===== config.mk =====
export PLATFORM = ihp-sg13g2
export DESIGN_NAME = sync_fifo
export DESIGN_NICKNAME = d
export VERILOG_FILES = /design/src/rtl/sync_fifo_pkg.sv /design/src/rtl/sync_fifo_ram.sv /design/src/rtl/sync_fifo.sv
export SDC_FILE = /design/constraint.sdc
export NUM_CORES = 1
export LEC_CHECK = 0
export BUFFER_PORTS_ARGS = -buffer_cell sg13g2_buf_2
export CORE_ASPECT_RATIO = 0.6
export CORE_UTILIZATION = 61
export CTS_CLUSTER_SIZE = 5
export DETAILED_ROUTE_END_ITERATION = 10
export GPL_ROUTABILITY_DRIVEN = 0
export PLACE_DENSITY = 0.82
export REMOVE_ABC_BUFFERS = 1
export SETUP_SLACK_MARGIN = 0.05
export SLEW_MARGIN = 10
export SYNTH_ARGS = -nofsm -noshare
export SYNTH_HDL_FRONTEND = slang
export SYNTH_SLANG_ARGS = --single-unit

===== constraint.sdc =====
create_clock -name clk -period 1.2 [get_ports clk]
set_input_delay 0.12 -clock clk [delete_from_list [all_inputs] [get_ports clk]]
set_output_delay 0.12 -clock clk [all_outputs]
set_load 0.005 [all_outputs]

===== src/rtl/sync_fifo_pkg.sv =====
// rtl/sync_fifo_pkg.sv - shared defaults and pointer/count types for the byte FIFO.
package sync_fifo_pkg;

    localparam int DATA_W_DEF = 8;
    localparam int DEPTH_DEF  = 16;
    localparam int ADDR_W_DEF = $clog2(DEPTH_DEF);

    typedef logic [ADDR_W_DEF-1:0] ptr_t;
    typedef logic [ADDR_W_DEF:0]   cnt_t;

endpackage


===== src/rtl/sync_fifo_ram.sv =====
// rtl/sync_fifo_ram.sv - DEPTH x DATA_W storage, synchronous write, registered read.
module sync_fifo_ram #(
    parameter int DATA_W = 8,
    parameter int DEPTH  = 16,
    localparam int ADDR_W = $clog2(DEPTH)
) (
    input  logic              clk,
    input  logic              rst,
    input  logic              we_i,
    input  logic [ADDR_W-1:0] waddr_i,
    input  logic [DATA_W-1:0] wdata_i,
    input  logic              re_i,
    input  logic [ADDR_W-1:0] raddr_i,
    output logic [DATA_W-1:0] rdata_o
);

    logic [DATA_W-1:0] mem_q [DEPTH];
    logic [DATA_W-1:0] rdata_q;

    always_ff @(posedge clk) begin
        if (we_i) begin
            mem_q[waddr_i] <= wdata_i;
        end
    end

    // Read-before-write: a read and write to the same slot return the old word.
    always_ff @(posedge clk) begin
        if (rst) begin
            rdata_q <= '0;
        end else if (re_i) begin
            rdata_q <= mem_q[raddr_i];
        end
    end

    assign rdata_o = rdata_q;

endmodule


===== src/rtl/sync_fifo.sv =====
// rtl/sync_fifo.sv - single-clock byte FIFO with registered read data and flags.
// SYNC_FIFO_COUNT_EN exposes the occupancy register as fifo_count.
module sync_fifo
    import sync_fifo_pkg::*;
#(
    parameter int DATA_W = DATA_W_DEF,
    parameter int DEPTH  = DEPTH_DEF,
    localparam int ADDR_W = $clog2(DEPTH)
) (
    input  logic              clk,
    input  logic              rst,
    input  logic [DATA_W-1:0] fifo_din,
    input  logic              write,
    input  logic              read,
    output logic [DATA_W-1:0] fifo_dout,
    output logic              empty,
    output logic              full
`ifdef SYNC_FIFO_COUNT_EN
    ,
    output logic [ADDR_W:0]   fifo_count
`endif
);

    localparam logic [ADDR_W:0] FULL_CNT = (ADDR_W + 1)'(DEPTH);

    logic [ADDR_W-1:0] wr_ptr_q, wr_ptr_d;
    logic [ADDR_W-1:0] rd_ptr_q, rd_ptr_d;
    logic [ADDR_W:0]   count_q, count_d;
    logic              empty_q, empty_d;
    logic              full_q, full_d;
    logic              wr_acc, rd_acc;

    // A write into a full FIFO is allowed when a read frees a slot at the same edge.
    always_comb begin
        wr_acc   = write & (~full_q | read);
        rd_acc   = read & ~empty_q;
        wr_ptr_d = wr_ptr_q;
        rd_ptr_d = rd_ptr_q;
        count_d  = count_q;
        if (wr_acc) begin
            wr_ptr_d = wr_ptr_q + 1'b1;
        end
        if (rd_acc) begin
            rd_ptr_d = rd_ptr_q + 1'b1;
        end
        case ({wr_acc, rd_acc})
            2'b10:   count_d = count_q + 1'b1;
            2'b01:   count_d = count_q - 1'b1;
            default: count_d = count_q;
        endcase
        empty_d = (count_d == '0);
        full_d  = (count_d == FULL_CNT);
    end

    always_ff @(posedge clk) begin
        if (rst) begin
            wr_ptr_q <= '0;
            rd_ptr_q <= '0;
            count_q  <= '0;
            empty_q  <= 1'b1;
            full_q   <= 1'b0;
        end else begin
            wr_ptr_q <= wr_ptr_d;
            rd_ptr_q <= rd_ptr_d;
            count_q  <= count_d;
            empty_q  <= empty_d;
            full_q   <= full_d;
        end
    end

    sync_fifo_ram #(
        .DATA_W (DATA_W),
        .DEPTH  (DEPTH)
    ) u_ram (
        .clk     (clk),
        .rst     (rst),
        .we_i    (wr_acc),
        .waddr_i (wr_ptr_q),
        .wdata_i (fifo_din),
        .re_i    (rd_acc),
        .raddr_i (rd_ptr_q),
        .rdata_o (fifo_dout)
    );

    assign empty = empty_q;
    assign full  = full_q;

`ifdef SYNC_FIFO_COUNT_EN
    assign fifo_count = count_q;
`endif

endmodule


=== After elaboration in Yosys (flattened, before gate mapping) ===
Memories as Yosys holds them, arrays and structs flattened. A register that Yosys moved wholly into a read port is not among the register bits.
Index checks and enable logic that the tools add are counted.

* Bits in registers: 15
* Memory bits (writable): 128
* Bits of input ports: 12
* Output and inout port bits: 10
* Word-level logic and storage cells: 22
* Memories: 1

{| class="wikitable"
|+ Memory list
! memory !! depth !! width !! rd ports !! clocked after Yosys merged registers in !! wr ports !! line !! text
|-
| u_ram.mem_q || 16 || 8 || 1 || 1 || 1 || sync_fifo_ram.sv:17 || <nowiki>logic [DATA_W-1:0] mem_q [DEPTH];</nowiki>
|}

* Add/subtract/negate cells: 4
* Eq/ne operators: 3
* Mux-type cells: 3
* Bitwise operators: 5
* Reductions and logical operators: 1

{| class="wikitable"
|+ Operators with widths
! cell !! number
|-
| one-hot mux 5 bit (2 select lines) || 1
|-
| adder 4 x 1 -> 4 bit (second input constant) || 2
|-
| adder 5 x 1 -> 5 bit (second input constant) || 1
|-
| equality test 5 bit (second input constant) || 1
|-
| logical NOT 5 bit || 1
|-
| subtractor 5 x 1 -> 5 bit (second input constant) || 1
|-
| bitwise AND 1 bit || 2
|-
| equality test 2 x 1 -> 1 bit (second input constant) || 1
|-
| equality test 2 bit (second input constant) || 1
|-
| two-way mux 1 bit || 2
|-
| NOT 1 bit || 2
|-
| OR 1 bit || 1
|}

=== Logic depth before layout (Yosys ltp) ===
* Word-level depth: 6
* Depth in mapped cells: 8
* Mapped depth without buffers: 5

=== By module ===
From an unflattened synthesis, not the netlist that was laid out.

* Cells, all modules: 539
* Area total of the unflattened synthesis: 13415.5 µm²

{| class="wikitable"
|+ Modules (own cells, without submodules)
! module !! instances !! cells an instance !! area each (µm²) !! sequential area each (µm²)
|-
| sync_fifo_ram || 1 || 451 || 11944.1 || 6662.5
|-
| sync_fifo || 1 || 88 || 1471.4 || 734.8
|}

=== Least setup slack after synthesis ===
Ideal clock, no wire load.

* Kind: register -> register
* From: register full_q (netlist: full)
* To: memory u_ram.mem_q[7][7]
* Setup time: 0.122 ns
* Arrival: 0.906 ns
* Data required time: 1.078 ns
* Setup slack: 0.172 ns
* Stages on the path, launching flop included: 9
* Path buffers: 3
* Period minus slack after synthesis: 1.028 ns
* Path through: dfrbpq_1 nand2b_2 and2_1 buf_2 nand3_1 buf_4 nor2_1 buf_4 mux2_1

* Cells in the longest elaborated chain, start to end: 5

{| class="wikitable"
|+ RTL lines
! element !! line !! text
|-
| start: declaration || sync_fifo.sv:30 || <nowiki>logic full_q, full_d;</nowiki>
|-
| start signal: assignment || sync_fifo.sv:67 || <nowiki>full_q <= full_d;</nowiki>
|-
| NOT 1 bit || sync_fifo.sv:35 || <nowiki>wr_acc = write & (~full_q | read);</nowiki>
|-
| OR 1 bit || sync_fifo.sv:35 ||
|-
| bitwise AND 1 bit || sync_fifo.sv:35 ||
|-
| two-way mux 1 bit || sync_fifo_ram.sv:21 || <nowiki>if (we_i) begin</nowiki>
|-
| two-way mux 1 bit (not written as such) || sync_fifo_ram.sv:22 || <nowiki>mem_q[waddr_i] <= wdata_i;</nowiki>
|-
| end: declaration || sync_fifo_ram.sv:17 ||
|}

No other way between the ends.

=== Final worst setup path ===
* From: register full_q (netlist: full)
* To: memory u_ram.mem_q[2][6]

The elaborated chain is that of the path after synthesis.

==> out/summary.txt <==
Status: complete, but fails checks
Violated checks: fanout limit, setup timing
N_taps: 0
Total power per unit cell area: 884.9 nW/um2
Largest cells by area after synthesis: dfrbpq_1 (56%), mux2_1 (21%), mux4_1 (4.6%)
Metal3 Track Usage GR: 0.1592
Final Instance Area: 16590 um2
Hpwl dp: 16770 um
PortBufs: 21
Data arrival time of the worst path: 1.44 ns
Synthesized area: 13200 um2
Worst path max stage delay: 0.19 ns
Leak: 406.4 nW
Layout area overhead: 25.72%
Critical Path RT: 1.44 ns
Std-Cell Core Area: 20780 um2
Worst Slack Setup Final: -0.003430 ns
Synth Register Bits: 151
Crit path kind: flop to flop
Cell family with most CP delay: simple AND/OR/NAND/NOR gates
Reg clk slew, reported paths: 0.02 ns
Ys flop type: dfrbpq_1
# H-tree levels: 5
Post-synth cell types: 31
Layer with the highest usage: Metal2
WP buf/inv: 2
DR vias: 4973
Fmax achieved: 0.8310 GHz
Sequential area share after synthesis: 0.5605
Placed Instance Area: 14680 um2
Routed Antenna Nets: 0
Worst rel slew slack: 0.8835
Area share of the largest cell type after synthesis: 0.5605
Post-synth top cells: mux2_1 (155), dfrbpq_1 (151), buf_1 (27), o21ai_1 (27), nor2_1 (24)
Antenna diode count: 0
CTS buffer count: 49
Worst min-delay path class: input pin to flop
Final core utilization: 0.7983
Vias in the first global route: 5303
Full die area: 33490 um2
Setup Skew: 0.005716 ns
CP most frequent cell: buf_4
Chip height: 148.9 um
Pins over their fanout limit: 1
Final slew viol count: 0
Rows: 29
Hold Fails Final Rpt: 0
Share of layout cells above drive strength 1: 0.1613
Startpoint types: flop
Biggest area consumer among synthesized cells: dfrbpq_1
Cell breakdown of the critical path: nand2b_2, and2_2, nand3_1, buf_4, nor2b_1, buf_4, mux2_1
Count of final setup violators: 1
YS warnings: 1
Clock power share: 0.389
# DRC: 0
Post-Synthesis Cells: 570
CP Max Fanout: 4
Most frequent cell after synthesis: mux2_1
Max clock buf depth: 3
Min cycle time layout: 1.203 ns
Antenna violations before repair: 0
Clock sinks: 151
Dpl ws: -0.05340 ns
Final Power: 0.01468 W
Final net count: 836
Via density per instance: 5.984
GR Util Metal4: 0.001489
Largest net degree at the start of global routing: 17
Drt first pass iters: 4
Period utilization: 1.003
Switch share: 0.1681
First-pass GRT wire length: 37760 um
Iter 0 DRT Violations: 315
Overall Global Routing Usage: 0.09939
Mean Syn Cell Area: 23.15 um2
Element type at the critical path end: flop
Final wirelength: 24710 um
Initial core utilization: 0.6350
Root Driver: buf_8
Metal2 usage: 0.2481
DR WL/cell: 29.73 um
Peak supply drop: 12.86 mV
Skew-Pair Late Insertion Delay: 0.37 ns
Die Wd: 224.9 um
CP max-delay cell: dfrbpq_2
CTS tree: done
RSZ-0062 raised after global routing: true
Remaining Overflow, GRT: 0
Logic pwr share: 0.084
Max-Cap Viols: 0
Worst-Margin Slew: 0.2921 ns
I/O pin count: 22
Pint: 0.01221 W
Sw power: 0.002469 W
Sequential power share: 0.528
[cell families after synthesis]
| logic type | synth area share |
|---|---|
| AOI/OAI and AO/OA | 0.03159 |
| muxes | 0.2593 |
| other | 0.0005499 |
| DFF | 0.5605 |
| and+or+nand+nor | 0.08345 |
| xor gates and xnor gates | 0.01430 |
| buffers and inverters | 0.05032 |
[worst register-to-register path, stage by stage (launching register included)]
cell and delay [ns]:
dfrbpq_2 0.19, nand2b_2 0.04, and2_2 0.13, nand3_1 0.10, buf_4 0.12, nor2b_1 0.14
buf_4 0.17, mux2_1 0.18
[sequential cells by signal (all words and copies together) (netlist names)]
signal and flops:
u_ram.mem_q 128, u_ram.rdata_o 8, count_q 5, rd_ptr_q 4, wr_ptr_q 4, empty 1
full 1
[cells in the final DEF, fill, tap and decap left out, drive strengths merged, types with 4 or more instances in the layout]
cell type,netlist,layout
o21ai,27,27
nand2,18,18
nor2,24,24
inv,5,14
mux2,155,155
mux4,16,16
buf,62,155
nor3,5,5
nand2b,24,24
nand3,16,16
nand4,7,7
tiehi,1,151
dfrbpq,151,151
xnor2,8,8
nor2b,6,6
and2,4,4
or2,11,11
a21oi,7,7
dlygate4sd3,0,9
xor2,5,5
a22oi,10,10
[metrics by stage]
step                      hold WS, ns  std cells  setup TNS (ns)
after global placement         0.3005        754        -0.05263
after global routing           0.1254        831         -0.7523
after floorplan                0.1727        658          -5.655
after detailed placement       0.3078        754          -1.351
after CTS                     0.05664        825               0
final                          0.1249        831       -0.003430
[power by group through the flow]
| stage | Combinational [W] | Clock (W) | Sequential (W) |
|---|---|---|---|
| finish | 0.00123 | 0.00571 | 0.00775 |
| detailed placement | 0.00114 | 0 | 0.00779 |
| global route | 0.00132 | 0.00598 | 0.00779 |
| global placement | 0.00110 | 0 | 0.00776 |
| CTS | 0.00118 | 0.00572 | 0.00774 |
| floorplan | 0.000794 | 0 | 0.00775 |
[timing repair]
item,in CTS,in global routing
hold buffers,9,0
setup buffers,4,6
endpoints found under the setup margin,80,108
hold endpoints to repair,15,0
gates resized for setup,11,24
pin swaps,1,6
[area by class of cell]
class	count	area, um2
Timing Repair Buffer	115	1334
Sequential cell	151	7405
Clock inverter	9	48.99
Inverter	5	27.22
Clock buffer	49	1504
Fill cell	710	4191
Tie cell	151	1096
Multi-Input combinational cell	351	5178
[layer usage]
layer	part of all wire	wire, um
Metal2	0.52	12820
Metal3	0.44	10970
Metal4	0.037	916
Metal5	0	0
[path summary, 6_finish.rpt]
path	start	to	slack, ns	cells after the start
max	full$_SDFF_PP0_	u_ram.mem_q[2][6]$_DFFE_PP_	-0.003	7
min	write	full$_SDFF_PP0_	0.12	5
max reg2reg	full$_SDFF_PP0_	u_ram.mem_q[2][6]$_DFFE_PP_	-0.003	7
min reg2reg	u_ram.mem_q[15][2]$_DFFE_PP_	u_ram.mem_q[15][2]$_DFFE_PP_	0.31	1
(Power assumes the default switching activity.)
